===== src/rtl/mac_acc_seq_pkg.sv =====
// Shared definitions for the MAC accumulate sequencer: mode/state encodings,
// default widths and the descriptor legality rule.
package mac_pkg;

  localparam int LEN_W_DEF = 8;
  localparam int ACC_W_DEF = 16;

  typedef enum logic [1:0] {
    MODE_BF16 = 2'b00,
    MODE_FP8  = 2'b01,
    MODE_RSVD = 2'b10,
    MODE_INT4 = 2'b11
  } mode_t;

  typedef enum logic [1:0] {
    IDLE = 2'b00,
    RUN  = 2'b01,
    DONE = 2'b10
  } state_t;

  // A descriptor is usable only with a defined mode and at least one beat.
  function automatic logic cfg_legal(input logic [1:0] mode, input logic len_is_zero);
    return (mode != MODE_RSVD) && !len_is_zero;
  endfunction

endpackage


===== src/rtl/mac_acc_seq_if.sv =====
// Descriptor, operand-beat and result handshakes of the MAC sequencer.
// The slave side is the sequencer; the master side is the job producer/consumer.
interface mac_acc_seq_if import mac_pkg::*; #(
  parameter int LEN_W = LEN_W_DEF,
  parameter int ACC_W = ACC_W_DEF
);

  logic             cfg_valid;
  logic             cfg_ready;
  logic [1:0]       cfg_mode;
  logic [LEN_W-1:0] cfg_len;
  logic             cfg_clear;

  logic             op_valid;
  logic             op_ready;

  logic             res_valid;
  logic             res_ready;
  logic [ACC_W:0]   res_data;

  modport master (
    output cfg_valid, cfg_mode, cfg_len, cfg_clear, op_valid, res_ready,
    input  cfg_ready, op_ready, res_valid, res_data
  );

  modport slave (
    input  cfg_valid, cfg_mode, cfg_len, cfg_clear, op_valid, res_ready,
    output cfg_ready, op_ready, res_valid, res_data
  );

endinterface


===== src/rtl/mac_acc_seq.sv =====
// Job sequencer for an external align/add datapath: accepts a descriptor,
// streams operand beats, keeps the accumulator and sticky overflow, returns a result.
module mac_acc_seq import mac_pkg::*; #(
  parameter int LEN_W = LEN_W_DEF,
  parameter int ACC_W = ACC_W_DEF
) (
  input  logic        clk,
  input  logic        rst,
  mac_acc_seq_if.slave bus,
  input  logic        abort,
  output logic [1:0]  dp_mode,
  output logic        dp_en,
  input  logic [15:0] dp_sum_bf,
  input  logic        dp_cout_bf,
  input  logic [7:0]  dp_s_fp,
  input  logic        dp_c_fp,
  output logic [15:0] acc_bf,
  output logic [7:0]  acc_fp,
  output logic        err
);

  state_t           state_reg;
  mode_t            mode_reg;
  logic [LEN_W-1:0] beat_cnt_reg;
  logic [ACC_W-1:0] acc_reg;
  logic             ovf_reg;
  logic             cfg_ready_reg;
  logic             op_ready_reg;
  logic             res_valid_reg;
  logic             err_reg;

  logic [ACC_W-1:0] beat_sum;
  logic             beat_carry;
  logic             beat_accept;
  logic             last_beat;
  logic             cfg_accept;

  assign beat_accept = bus.op_valid && op_ready_reg;
  assign last_beat   = (beat_cnt_reg == LEN_W'(1));
  assign cfg_accept  = bus.cfg_valid && cfg_ready_reg;

  // FP8/INT4 results occupy the low byte; the upper accumulator bits are zeroed.
  always_comb begin
    beat_sum   = '0;
    beat_carry = 1'b0;
    if (mode_reg == MODE_BF16) begin
      beat_sum   = ACC_W'(dp_sum_bf);
      beat_carry = dp_cout_bf;
    end else begin
      beat_sum   = ACC_W'(dp_s_fp);
      beat_carry = dp_c_fp;
    end
  end

  always_ff @(posedge clk or posedge rst) begin
    if (rst) begin
      state_reg     <= IDLE;
      mode_reg      <= MODE_BF16;
      beat_cnt_reg  <= '0;
      acc_reg       <= '0;
      ovf_reg       <= 1'b0;
      cfg_ready_reg <= 1'b1;
      op_ready_reg  <= 1'b0;
      res_valid_reg <= 1'b0;
      err_reg       <= 1'b0;
    end else begin
      err_reg <= 1'b0;
      case (state_reg)
        IDLE: begin
          // abort here is a no-op and also suppresses any offered descriptor
          if (!abort && cfg_accept) begin
            if (!cfg_legal(bus.cfg_mode, bus.cfg_len == '0)) begin
              err_reg <= 1'b1;
            end else begin
              state_reg     <= RUN;
              mode_reg      <= mode_t'(bus.cfg_mode);
              beat_cnt_reg  <= bus.cfg_len;
              cfg_ready_reg <= 1'b0;
              op_ready_reg  <= 1'b1;
              if (bus.cfg_clear) begin
                acc_reg <= '0;
                ovf_reg <= 1'b0;
              end
            end
          end
        end

        RUN: begin
          if (abort) begin
            state_reg     <= IDLE;
            mode_reg      <= MODE_BF16;
            beat_cnt_reg  <= '0;
            ovf_reg       <= 1'b0;
            cfg_ready_reg <= 1'b1;
            op_ready_reg  <= 1'b0;
            res_valid_reg <= 1'b0;
          end else if (beat_accept) begin
            acc_reg      <= beat_sum;
            ovf_reg      <= ovf_reg | beat_carry;
            beat_cnt_reg <= beat_cnt_reg - LEN_W'(1);
            if (last_beat) begin
              state_reg     <= DONE;
              op_ready_reg  <= 1'b0;
              res_valid_reg <= 1'b1;
            end
          end
        end

        DONE: begin
          // The accumulator is kept on exit so a cfg_clear=0 job can chain from it.
          if (abort) begin
            state_reg     <= IDLE;
            mode_reg      <= MODE_BF16;
            beat_cnt_reg  <= '0;
            ovf_reg       <= 1'b0;
            cfg_ready_reg <= 1'b1;
            op_ready_reg  <= 1'b0;
            res_valid_reg <= 1'b0;
          end else if (bus.res_ready) begin
            state_reg     <= IDLE;
            mode_reg      <= MODE_BF16;
            cfg_ready_reg <= 1'b1;
            res_valid_reg <= 1'b0;
          end
        end

        default: begin
          state_reg     <= IDLE;
          mode_reg      <= MODE_BF16;
          beat_cnt_reg  <= '0;
          cfg_ready_reg <= 1'b1;
          op_ready_reg  <= 1'b0;
          res_valid_reg <= 1'b0;
        end
      endcase
    end
  end

  assign bus.cfg_ready = cfg_ready_reg;
  assign bus.op_ready  = op_ready_reg;
  assign bus.res_valid = res_valid_reg;
  assign bus.res_data  = {ovf_reg, acc_reg};

  assign dp_mode = mode_reg;
  assign dp_en   = beat_accept;
  assign acc_bf  = 16'(acc_reg);
  assign acc_fp  = 8'(acc_reg);
  assign err     = err_reg;

endmodule


===== src/flat_wrapper.sv =====
// flat-port wrapper written by rule: the top's interface ports become plain ports
module mac_acc_seq_flat import mac_pkg::*;
#(
  parameter int LEN_W = LEN_W_DEF,
  parameter int ACC_W = ACC_W_DEF
)
  (clk, rst, abort, dp_mode, dp_en, dp_sum_bf, dp_cout_bf, dp_s_fp, dp_c_fp, acc_bf, acc_fp, err, bus_cfg_valid, bus_cfg_mode, bus_cfg_len, bus_cfg_clear, bus_op_valid, bus_res_ready, bus_cfg_ready, bus_op_ready, bus_res_valid, bus_res_data);
  mac_acc_seq_if #(.LEN_W(LEN_W), .ACC_W(ACC_W)) bus_i ();
  input  logic clk;
  input  logic rst;
  input  logic abort;
  output logic [1:0] dp_mode;
  output logic dp_en;
  input  logic [15:0] dp_sum_bf;
  input  logic dp_cout_bf;
  input  logic [7:0] dp_s_fp;
  input  logic dp_c_fp;
  output logic [15:0] acc_bf;
  output logic [7:0] acc_fp;
  output logic err;
  input wire logic [$bits(bus_i.cfg_valid)-1:0] bus_cfg_valid;
  input wire logic [$bits(bus_i.cfg_mode)-1:0] bus_cfg_mode;
  input wire logic [$bits(bus_i.cfg_len)-1:0] bus_cfg_len;
  input wire logic [$bits(bus_i.cfg_clear)-1:0] bus_cfg_clear;
  input wire logic [$bits(bus_i.op_valid)-1:0] bus_op_valid;
  input wire logic [$bits(bus_i.res_ready)-1:0] bus_res_ready;
  output wire logic [$bits(bus_i.cfg_ready)-1:0] bus_cfg_ready;
  output wire logic [$bits(bus_i.op_ready)-1:0] bus_op_ready;
  output wire logic [$bits(bus_i.res_valid)-1:0] bus_res_valid;
  output wire logic [$bits(bus_i.res_data)-1:0] bus_res_data;
  assign bus_i.cfg_valid = bus_cfg_valid;
  assign bus_i.cfg_mode = bus_cfg_mode;
  assign bus_i.cfg_len = bus_cfg_len;
  assign bus_i.cfg_clear = bus_cfg_clear;
  assign bus_i.op_valid = bus_op_valid;
  assign bus_i.res_ready = bus_res_ready;
  assign bus_cfg_ready = bus_i.cfg_ready;
  assign bus_op_ready = bus_i.op_ready;
  assign bus_res_valid = bus_i.res_valid;
  assign bus_res_data = bus_i.res_data;
  mac_acc_seq #(.LEN_W(LEN_W), .ACC_W(ACC_W)) u_core (.clk(clk), .rst(rst), .bus(bus_i), .abort(abort), .dp_mode(dp_mode), .dp_en(dp_en), .dp_sum_bf(dp_sum_bf), .dp_cout_bf(dp_cout_bf), .dp_s_fp(dp_s_fp), .dp_c_fp(dp_c_fp), .acc_bf(acc_bf), .acc_fp(acc_fp), .err(err));
endmodule

===== config.mk =====
export PLATFORM = ihp-sg13g2
export DESIGN_NAME = mac_acc_seq_flat
export DESIGN_NICKNAME = d
export VERILOG_FILES = /design/src/rtl/mac_acc_seq_pkg.sv /design/src/rtl/mac_acc_seq_if.sv /design/src/rtl/mac_acc_seq.sv /design/src/flat_wrapper.sv
export SDC_FILE = /design/constraint.sdc
export NUM_CORES = 1
export LEC_CHECK = 0
export ABC_AREA = 1
export BUFFER_PORTS_ARGS = -buffer_cell sg13g2_buf_2
export CORE_MARGIN = 20
export CORE_UTILIZATION = 40
export DETAILED_ROUTE_END_ITERATION = 7
export HOLD_SLACK_MARGIN = 0.15
export PLACE_DENSITY = 0.79
export SLEW_MARGIN = 0
export SYNTH_ARGS = -nofsm -noshare
export SYNTH_HDL_FRONTEND = slang
export SYNTH_SLANG_ARGS = --single-unit

===== constraint.sdc =====
create_clock -name clk -period 1.6 [get_ports clk]
set_clock_uncertainty 0.2 [all_clocks]
set_input_delay 0.08 -clock clk [delete_from_list [all_inputs] [get_ports clk]]
set_output_delay 0.08 -clock clk [all_outputs]
set_load 0.1 [all_outputs]

==> results by group, run 1 <==
Routing
  • Iteration-0 DRC Markers: 269
  • Drt first pass iters: 4
  • # DRC: 0
  • Post-DRT Antenna Nets: 0
  • Avg WL per Cell: 25.6 um
  • Via count: 2519
  • Total Wirelength: 11.1 mm
  • Via/cell ratio: 5.79

Outcome
  • Status: finished clean

Clock tree
  • Reg clk slew, reported paths: 40 ps
  • Clk buf depth: 2
  • CTS tree: built
  • Clock sink count: 33
  • Total CTS buffers: 9
  • Htree depth: 3
  • Worst-Skew Late Latency: 220 ps
  • Clock Root Buffer: buf_4

Worst setup path
  • Levels on crit path: 8
  • Critical path's slowest cell: dlygate4sd3_1
  • Critical path peak fanout: 4
  • Crit-path most repeated cell: dlygate4sd3_1
  • Buf/Inv on CP: 3
  • Critical Path AT: 1430 ps
  • Crit end category: register
  • Worst-path cell chain: dlygate4sd3_1 -> buf_2 -> nor3_1 -> nor2b_2 -> nor2_1 -> nand2b_1 -> nand2_1 -> dlygate4sd3_1
  • CP delay by family, top: buffers and inverters
  • WS Path Type: primary input to register
  • Startpoint Class: primary input
  • FF-to-FF path depth: 8
  • CP required: 1500 ps
  • Max incr delay on CP: 380 ps

Finish
  • ANT cells: 0
  • Largest register FFs: 16
  • Final Non-Filler Cells: 435
  • Share of layout cells above drive strength 1: 28.0%
  • Final nets: 473
  • Area grow syn2layout: 60.4%
  • Fillers: 398
  • Post-route cell area: 0.00566 sq mm

Logic synthesis
  • Synth cell types: 22
  • Mux cell area share after synthesis: 0%
  • Sequential area share after synthesis: 45.8%
  • Mean Syn Cell Area: 13.3 sq um
  • Yosys reg bits: 33
  • Syn. warnings: 1
  • Syn Std Cell Area: 0.00353 sq mm
  • Compound-Gate Fraction of Synth Area: 10.7%
  • Simple-Gate Fraction of Synth Area: 30.7%
  • Combinational family with the most area after synthesis: simple AND/OR/NAND/NOR gates
  • Cells after synthesis: 265
  • Synth Net Count: 308
  • Synthesized-area fraction occupied by xor and xnor cells: 0.823%

Placed design
  • Placed Cells: 339
  • GPL Wtd Cong: 0.530
  • PortBufs: 90
  • Post-Place Worst Slack: 139 ps
  • DP Wirelength: 7.06 mm
  • Total placed instance area: 0.00418 sq mm

Global routing
  • GRT Util Overall: 8.40%
  • GR Overflow Total: 0
  • Vias in the first global route: 2308
  • Initial antenna violation count: 0
  • Largest net degree at the start of global routing: 9
  • First-pass GRT wire length: 16.4 mm

Timing
  • Final worst setup slack: 77.0 ps
  • Max Clk Rate: 657 MHz
  • Slew @ Worst Pin: 314 ps
  • Crit share post-route: 95.2%
  • Final setup violation count: 0
  • Fin crit period: 1520 ps
  • Slew margin rel.: 87.5%
  • Hold Violations, Final: 0
  • Max-slew violations: 0
  • Max-fanout violation count: 0

Worst hold path
  • Hold path depth: 2
  • HP Class: register to register

Pwr
  • Cell Pwr Density: 838 mW/mm^2
  • VDD IR-drop max: 10.8 mV
  • Pwr Total: 4.74 mW
  • Pleak: 231 nW

Floorplan
  • Core Region: 0.00849 sq mm
  • Die span in x: 134 um
  • N_taps: 0
  • Boundary pin count: 91
  • DIE AREA: 0.0179 sq mm
  • Die height: 134 um
  • Row count: 24
  • Initial Util: 41.6%

Run
  • Max_cap viols: 0
[cells in the mapped netlist (all sizes together)]
cell type	count	area, sq um
nand4	4	43.5
dfrbpq	33	1620
nand2b	4	36.3
o21ai	25	227
nor3	7	70.8
buf	33	290
nor2	22	171
nand2	75	559
nand3	9	81.6
nor2b	12	109
a22oi	13	141
and3	1	12.7
xnor2	2	29.0
a21oi	1	9.07
inv	24	132
[worst register-to-register path, stage delays in order (launching register included)]
cell and delay (ps):
dfrbpq_1 210, nor2_1 140, nand2_1 90, nor2_1 110, nor2_2 50, nor2_1 80, nand2b_1 100, nand2_1 50
dlygate4sd3_1 360
[through the flow]
step	hold slack, ps	TNS [ps]	utilization, %
floorplan	-11.3	0	-
global placement	57.1	0	49.3
detailed placement	57.6	0	49.3
CTS	153	0	65.7
global route	217	-17.3	66.7
finish	211	0	66.7
[where the power goes]
| part | switching (mW) | internal, mW |
|---|---|---|
| logic | 1.82 | 0.848 |
| registers | 0.145 | 1.50 |
| clock network | 0.212 | 0.219 |
[final timing paths]
kind	startpoint	endpoint	slack, ps
min reg2reg	u_core.beat_cnt_reg[1]	u_core.beat_cnt_reg[1]	210
max in group asynchronous	rst	u_core.acc_bf[13]	470
min in group asynchronous	rst	u_core.err	360
max reg2reg	u_core.beat_cnt_reg[5]	u_core.state_reg[1]	80
max	abort	u_core.state_reg[1]	80
min	u_core.beat_cnt_reg[1]	u_core.beat_cnt_reg[1]	210
[cells in the final DEF, fill, tap and decap left out, types with 9 or more instances in the layout]
master         synthesis  final
nand2_1               71     71
dfrbpq_1              33     32
buf_2                  2     95
buf_4                  2      9
dlygate4sd3_1          0     75
inv_1                 23     28
o21ai_1               25     25
buf_1                 27     16
nor2_1                19     16
nand3_1                9      9
a22oi_1               13     13
nor2b_1               12     11
[cell type report]
cell class              instances  area, sq um  share of cell area (%)
multi-input cells             175         1510                    26.7
repair buffers                187         2230                    39.3
clock buffers                   9          131                    2.31
clock inverters                 7         38.1                   0.673
inverters                      24          136                    2.40
flip-flops and latches         33         1620                    28.6
[logic make-up (layout without fill, tap and decap cells)]
group	after synthesis	count (layout)
AOI/OAI and AO/OA	39	39
DFF	33	33
and+or+nand+nor	134	134
xor gates and xnor gates	2	2
buffers and inverters	57	227
[layer usage]
metal	wire length, um	up-vias	GRT usage (%)
Metal1	-	1189	-
Metal2	6040	1149	24.9
Metal3	3790	181	9.85
Metal4	1300	0	0.990
Metal5	0	-	0
[repair_timing]
action	in CTS	in global routing
setup buffers	0	5
setup endpoints to repair	0	19
resized for setup	0	12
hold buffers	75	0
endpoints found under the hold margin	42	0
Note: power is estimated with default switching activity, not from simulation.
==> run 2: changes to the inputs <==
ABC_AREA = unset   (was 1)
SLEW_MARGIN = 30   (was 0)
==> run 2 against run 1 <==
  * Sequential power about the same
  * First-iteration DRC count decreased by 65%
  * Critical path depth unchanged
==> results by group, run 2 <==
Placed design
  • Post-Place Worst Slack: 14.3 ps (was 139 ps)
  • DP Wirelength: 6.96 mm (was 7.06 mm)
  • Placed Cells: 296 (was 339)
  • PortBufs: 90 (unchanged)
  • GPL Wtd Cong: 0.596 (was 0.530)
  • Total placed instance area: 0.00416 sq mm (was 0.00418 sq mm)

Logic synthesis
  • Post-synth top cells: dfrbpq_1 (33), buf_1 (27), inv_1 (23), mux2_1 (19), a22oi_1 (17) (was nand2_1 (71), dfrbpq_1 (33), buf_1 (27), o21ai_1 (25), inv_1 (23))
  • Sequential area share after synthesis: 46.2% (was 45.8%)
  • Synth cell types: 26 (was 22)
  • Yosys reg bits: 33 (unchanged)
  • Synth top area share: 46.2% (was 45.8%)
  • Count leader, synth: dfrbpq_1 (was nand2_1)
  • Top FF cell, synth: dfrbpq_1 (unchanged)
  • Syn Std Cell Area: 0.00350 sq mm (was 0.00353 sq mm)
  • Synth area leaders: dfrbpq_1 (46%), mux2_1 (9.9%), buf_1 (5.6%), a22oi_1 (5.3%), inv_1 (3.6%) (was dfrbpq_1 (46%), nand2_1 (15%), o21ai_1 (6.4%), buf_1 (5.6%), a22oi_1 (4.0%))
  • Cell accounting for the most synthesized area: dfrbpq_1 (unchanged)
  • Syn. warnings: 1 (unchanged)
  • Cells after synthesis: 222 (was 265)
  • Synth Net Count: 265 (was 308)
  • Mean Syn Cell Area: 15.7 sq um (was 13.3 sq um)

Clock tree
  • Postcts setup bufs: 0 (unchanged)
  • Worst-Skew Late Latency: 220 ps (about the same)
  • Total CTS buffers: 9 (unchanged)
  • Clock sink count: 33 (unchanged)
  • Reg clk slew, reported paths: 40 ps (about the same)
  • Htree depth: 3 (unchanged)
  • Clk buf depth: 2 (unchanged)
  • Clock Root Buffer: buf_4 (unchanged)
  • CTS tree: built (unchanged)

Routing
  • Drt first pass iters: 4 (unchanged)
  • Total Wirelength: 10.3 mm (was 11.1 mm)
  • Metal2 Wirelength: 5.14 mm (was 6.04 mm)
  • Post-DRT Antenna Nets: 0 (unchanged)
  • Metal3 WL: 4.68 mm (was 3.79 mm)
  • Avg WL per Cell: 27.3 um (was 25.6 um)
  • Via/cell ratio: 5.57 (was 5.79)
  • # DRC: 0 (unchanged)
  • Metal4 routed WL: 437 um (was 1.30 mm)
  • Iteration-0 DRC Markers: 94 (was 269)
  • Via count: 2088 (was 2519)

Global routing
  • Largest net degree at the start of global routing: 9 (unchanged)
  • Initial antenna violation count: 0 (unchanged)
  • First-pass GRT wire length: 15.3 mm (was 16.4 mm)
  • Vias in the first global route: 2154 (was 2308)
  • GR Overflow Total: 0 (unchanged)
  • GRT Util Overall: 7.86% (was 8.40%)

Floorplan
  • Boundary pin count: 91 (unchanged)
  • Die height: 133 um (was 134 um)
  • Core Region: 0.00845 sq mm (was 0.00849 sq mm)
  • N_taps: 0 (unchanged)
  • Die span in x: 133 um (was 134 um)
  • DIE AREA: 0.0178 sq mm (was 0.0179 sq mm)
  • Initial Util: 41.4% (was 41.6%)
  • Row count: 24 (unchanged)

Worst setup path
  • WS Path Type: primary input to register (unchanged)
  • Buf/Inv on CP: 5 (was 3)
  • Critical path peak fanout: 8 (was 4)
  • CP required: 1480 ps (was 1500 ps)
  • Max incr delay on CP: 410 ps (was 380 ps)
  • Worst-path cell chain: dlygate4sd3_1 -> buf_2 -> inv_4 -> buf_2 -> and3_2 -> a22oi_1 -> dlygate4sd3_1 -> o21ai_1 (was dlygate4sd3_1 -> buf_2 -> nor3_1 -> nor2b_2 -> nor2_1 -> nand2b_1 -> nand2_1 -> dlygate4sd3_1)
  • CP delay by family, top: buffers and inverters (unchanged)
  • R2r setup slk: 60 ps (was 80 ps)
  • Crit end category: register (unchanged)
  • Startpoint Class: primary input (unchanged)
  • Critical path's slowest cell: dlygate4sd3_1 (unchanged)
  • Critical Path AT: 1450 ps (was 1430 ps)

Timing
  • RSZ-0062 raised after global routing: false
  • Max-slew violations: 0 (unchanged)
  • Slew margin rel.: 85.3% (was 87.5%)
  • Final setup violation count: 0 (unchanged)
  • Fin crit period: 1570 ps (was 1520 ps)
  • Max-fanout violation count: 0 (unchanged)
  • Max Clk Rate: 638 MHz (was 657 MHz)
  • Hold Violations, Final: 0 (unchanged)
  • Final worst setup slack: 33.3 ps (was 77.0 ps)
  • Total negative slack: 0 ps (unchanged)
  • Slew @ Worst Pin: 369 ps (was 314 ps)
  • Crit share post-route: 97.9% (was 95.2%)

Pwr
  • Pleak: 243 nW (was 231 nW)
  • VDD IR-drop max: 6.21 mV (was 10.8 mV)
  • Cell Pwr Density: 891 mW/mm^2 (was 838 mW/mm^2)

Finish
  • Commonest cells after routing, fill and taps aside: buf_2 (96), dlygate4sd3_1 (63), dfrbpq_1 (31), inv_1 (30), mux2_1 (19) (was buf_2 (95), dlygate4sd3_1 (75), nand2_1 (71), dfrbpq_1 (32), inv_1 (28))
  • Post-route cell area: 0.00539 sq mm (was 0.00566 sq mm)
  • Largest register FFs: 16 (unchanged)
  • ANT cells: 0 (unchanged)
  • Commonest non-fill, non-tap cell in the layout: buf_2 (unchanged)
  • Final nets: 413 (was 473)
  • Final Non-Filler Cells: 375 (was 435)
  • Area grow syn2layout: 54.2% (was 60.4%)
  • Share of layout cells above drive strength 1: 30.9% (was 28.0%)

Run
  • Max_cap viols: 0 (unchanged)

Worst hold path
  • HP Class: register to register (unchanged)

Outcome
  • Status: finished clean (unchanged)
==> run 2: worst paths after layout <==
path / start / end / depth (start not counted)
setup / recovery: abort / u_core.beat_cnt_reg[4] / 8
hold / removal: u_core.acc_bf[12] / u_core.acc_bf[12] / 1
setup reg to reg: u_core.beat_cnt_reg[0] / u_core.beat_cnt_reg[4] / 5
hold reg to reg: u_core.acc_bf[12] / u_core.acc_bf[12] / 1
max in group asynchronous: rst / u_core.bus.res_valid / 5
min in group asynchronous: rst / u_core.acc_bf[1] / 3
==> run 2: final cells by class <==
cell class | count | area, sq um
clock inverter | 7 | 38.1
clock buffer | 9 | 131
fill | 400 | 3060
inverter | 24 | 136
sequential | 33 | 1620
multi-input combinational | 132 | 1480
timing repair buffer | 170 | 1990
==> run 2: through the flow <==
step | hold slack (ps) | total power [mW] | util [%]
detailed placement | 75.5 | 4.06 | 49.3
global route | 162 | 4.99 | 63.8
finish | 147 | 4.80 | 63.8
CTS | 152 | 4.75 | 63.5
floorplan | -19.3 | 3.63 | -
global placement | 69.8 | 4.02 | 49.3
==> run 2: worst register-to-register path, stage delays in order (launching register included) <==
cell           delay (ps)
dfrbpq_1              250
nor4_2                190
and3_2                200
a22oi_1                80
dlygate4sd3_1         410
o21ai_1                90
==> run 2: logic make-up after synthesis <==
logic type | synth area share, %
mux | 9.86
buf+inv | 11.9
compound gates | 13.2
simple gates | 18.8
flops | 46.2
==> run 2: power breakdown <==
group          internal, mW  total [mW]  switching, mW
Clock                 0.219       0.423          0.204
Combinational         0.872        2.71           1.84
Sequential             1.52        1.67          0.153
Total                  2.61        4.80           2.20
==> run 2: routing by layer <==
metal | GRT usage, % | vias to the layer above | share of wire (%)
Metal2 | 19.8 | 953 | 50
Metal1 | - | 1069 | -
Metal5 | 0 | - | 0
Metal4 | 0.189 | 0 | 4.3
Metal3 | 12.5 | 66 | 46
==> run 2: repair_timing <==
action,in CTS,in global routing
hold endpoints to repair,41,0
endpoints found under the setup margin,0,7
hold buffers,63,0
gates resized for setup,0,9
==> run 3: changes to the inputs <==
CORE_UTILIZATION = 45   (was 40)
PLACE_DENSITY = 0.86   (was 0.79)
==> run 3 against run 2 <==
  * Final cell count grew 0.53%
  * Critical path depth decreased by 1
  * Global-route usage is 0.84 points higher
  * Combinational power is essentially flat
  * Die area down 7.8%
  * The run now ends with setup timing unresolved
  * Highest routed layer unchanged
  * Setup slack worse by 34 ps
  * Final area is 0.34% lower
==> results by group, run 3 (synthesis gave the netlist of run 2 again) <==
Worst setup path
  • Max incr delay on CP: 410 ps (about the same)
  • Crit end category: register (unchanged)
  • CP required: 1510 ps (was 1480 ps)
  • WS Path Type: primary input to register (unchanged)
  • Critical path's slowest cell: dlygate4sd3_1 (unchanged)
  • Crit-path most repeated cell: dlygate4sd3_1
  • Startpoint Class: primary input (unchanged)
  • Critical path peak fanout: 6 (was 8)
  • Critical Path AT: 1510 ps (was 1450 ps)
  • CP delay by family, top: buffers and inverters (unchanged)
  • Worst-path cell chain: dlygate4sd3_1 -> buf_2 -> or3_1 -> dlygate4sd3_1 -> inv_2 -> nor3_2 -> mux2_1 (was dlygate4sd3_1 -> buf_2 -> inv_4 -> buf_2 -> and3_2 -> a22oi_1 -> dlygate4sd3_1 -> o21ai_1)
  • Buf/Inv on CP: 4 (was 5)

Timing
  • Slew margin rel.: 86.5% (was 85.3%)
  • Final setup violation count: 1 (was 0)
  • Fin crit period: 1600 ps (was 1570 ps)
  • Hold Violations, Final: 0 (unchanged)
  • Max Clk Rate: 625 MHz (was 638 MHz)
  • Max-fanout violation count: 0 (unchanged)
  • Final worst setup slack: -0.989 ps (was 33.3 ps)
  • Crit share post-route: 100% (was 97.9%)
  • Total negative slack: -0.989 ps (was 0 ps)
  • Worst hold slack: 148 ps (was 147 ps)
  • Max-slew violations: 0 (unchanged)
  • RSZ-0062 raised after global routing: true (was false)
  • Slew @ Worst Pin: 337 ps (was 369 ps)

Worst hold path
  • HP Class: register to register (unchanged)

Routing
  • Post-DRT Antenna Nets: 0 (unchanged)
  • Via count: 2133 (was 2088)
  • # DRC: 0 (unchanged)
  • Avg WL per Cell: 27.6 um (was 27.3 um)
  • Metal2 Wirelength: 5.42 mm (was 5.14 mm)
  • Drt first pass iters: 4 (unchanged)
  • Metal4 routed WL: 272 um (was 437 um)
  • Via/cell ratio: 5.66 (was 5.57)
  • Total Wirelength: 10.4 mm (was 10.3 mm)
  • Metal3 WL: 4.73 mm (was 4.68 mm)
  • Iteration-0 DRC Markers: 118 (was 94)

Finish
  • Fillers: 286 (was 400)
  • Share of layout cells above drive strength 1: 29.4% (was 30.9%)
  • Largest register FFs: 16 (unchanged)
  • ANT cells: 0 (unchanged)
  • Commonest non-fill, non-tap cell in the layout: buf_2 (unchanged)
  • Final nets: 415 (was 413)
  • Final core utilization: 73.5% (was 63.8%)
  • Post-route cell area: 0.00537 sq mm (was 0.00539 sq mm)
  • Commonest cells after routing, fill and taps aside: buf_2 (93), dlygate4sd3_1 (62), dfrbpq_1 (31), inv_1 (29), mux2_1 (19) (was buf_2 (96), dlygate4sd3_1 (63), dfrbpq_1 (31), inv_1 (30), mux2_1 (19))
  • Area grow syn2layout: 53.7% (was 54.2%)

Floorplan
  • N_taps: 0 (unchanged)
  • Initial Util: 47.9% (was 41.4%)
  • Core Region: 0.00730 sq mm (was 0.00845 sq mm)
  • Die span in x: 128 um (was 133 um)
  • Boundary pin count: 91 (unchanged)
  • Row count: 22 (was 24)
  • Die height: 128 um (was 133 um)
  • DIE AREA: 0.0164 sq mm (was 0.0178 sq mm)

Clock tree
  • Worst-Skew Late Latency: 220 ps (about the same)
  • Clock sink count: 33 (unchanged)
  • Clk buf depth: 2 (unchanged)
  • Total CTS buffers: 9 (unchanged)
  • Htree depth: 3 (unchanged)
  • Clock Root Buffer: buf_4 (unchanged)
  • Reg clk slew, reported paths: 40 ps (about the same)
  • CTS tree: built (unchanged)

Outcome
  • Status: finished, violations left (was finished clean)
  • Failing checks: setup timing

Placed design
  • GPL Wtd Cong: 0.502 (was 0.596)
  • Total placed instance area: 0.00416 sq mm (unchanged)
  • PortBufs: 90 (unchanged)
  • Post-Place Worst Slack: 158 ps (was 14.3 ps)
  • DP Wirelength: 6.74 mm (was 6.96 mm)

Pwr
  • Cell Pwr Density: 892 mW/mm^2 (was 891 mW/mm^2)
  • Pleak: 177 nW (was 243 nW)
  • VDD IR-drop max: 5.30 mV (was 6.21 mV)

Run
  • Max_cap viols: 0 (unchanged)

Global routing
  • Largest net degree at the start of global routing: 9 (unchanged)
  • Vias in the first global route: 2145 (was 2154)
  • First-pass GRT wire length: 15.5 mm (was 15.3 mm)
  • GRT Util Overall: 8.70% (was 7.86%)
  • GR Overflow Total: 0 (unchanged)
  • Initial antenna violation count: 0 (unchanged)
## run 3: cell count changes in the layout (fill, tap and decap cells not counted), sizes merged
cell and change:
buf +3, dlygate4sd3 -1
## run 3: worst reg2reg max path, delay by kind of cell, from the launching register on
kind                   cells  stage delay (ps)
buffers and inverters      2              470
and+or+nand+nor            3              330
muxes                      1              200
DFF                        1              230
## run 3: metal layers
metal	up-vias	global-route usage, %	part of all wire (%)
Metal5	-	0	0
Metal1	1070	-	-
Metal3	60	13.6	45
Metal4	0	0.0873	2.6
Metal2	1003	22.1	52
## run 3: worst paths after layout
path                                          end  cells past startpoint                    from  slack (ps)
setup / recovery                u_core.dp_mode[1]                      7                   abort          -1
hold / removal             u_core.beat_cnt_reg[2]                      2  u_core.beat_cnt_reg[2]         150
setup reg to reg                u_core.dp_mode[1]                      6     u_core.state_reg[1]          40
hold reg to reg            u_core.beat_cnt_reg[2]                      2  u_core.beat_cnt_reg[2]         150
max in group asynchronous  u_core.beat_cnt_reg[7]                      4                     rst         530
min in group asynchronous     u_core.state_reg[0]                      3                     rst         370
## run 3: per-stage QoR
step	cells	total power, mW
global placement	296	4.02
detailed placement	296	4.05
finish	377	4.79
CTS	374	4.71
floorplan	222	3.63
global route	377	4.97
## run 3: final cells by class
class                      count  area [sq um]  share of cell area, %
clock buffer                   9           131                   2.43
clock inverter                 7          38.1                  0.709
sequential                    33          1620                   30.2
timing repair buffer         172          1980                   36.8
inverter                      24           138                   2.57
multi-input combinational    132          1470                   27.3
## run 3: what timing repair did
item,4_1_cts,5_1_grt
setup buffers,0,3
resized for setup,0,3
hold buffers,62,0
endpoints found under the hold margin,36,0
setup endpoints to repair,0,17
## run 3: power by group
group          internal, mW  total (mW)  switching [mW]
registers              1.52        1.67           0.153
logic                 0.842        2.70            1.85
clock network         0.219       0.428           0.209
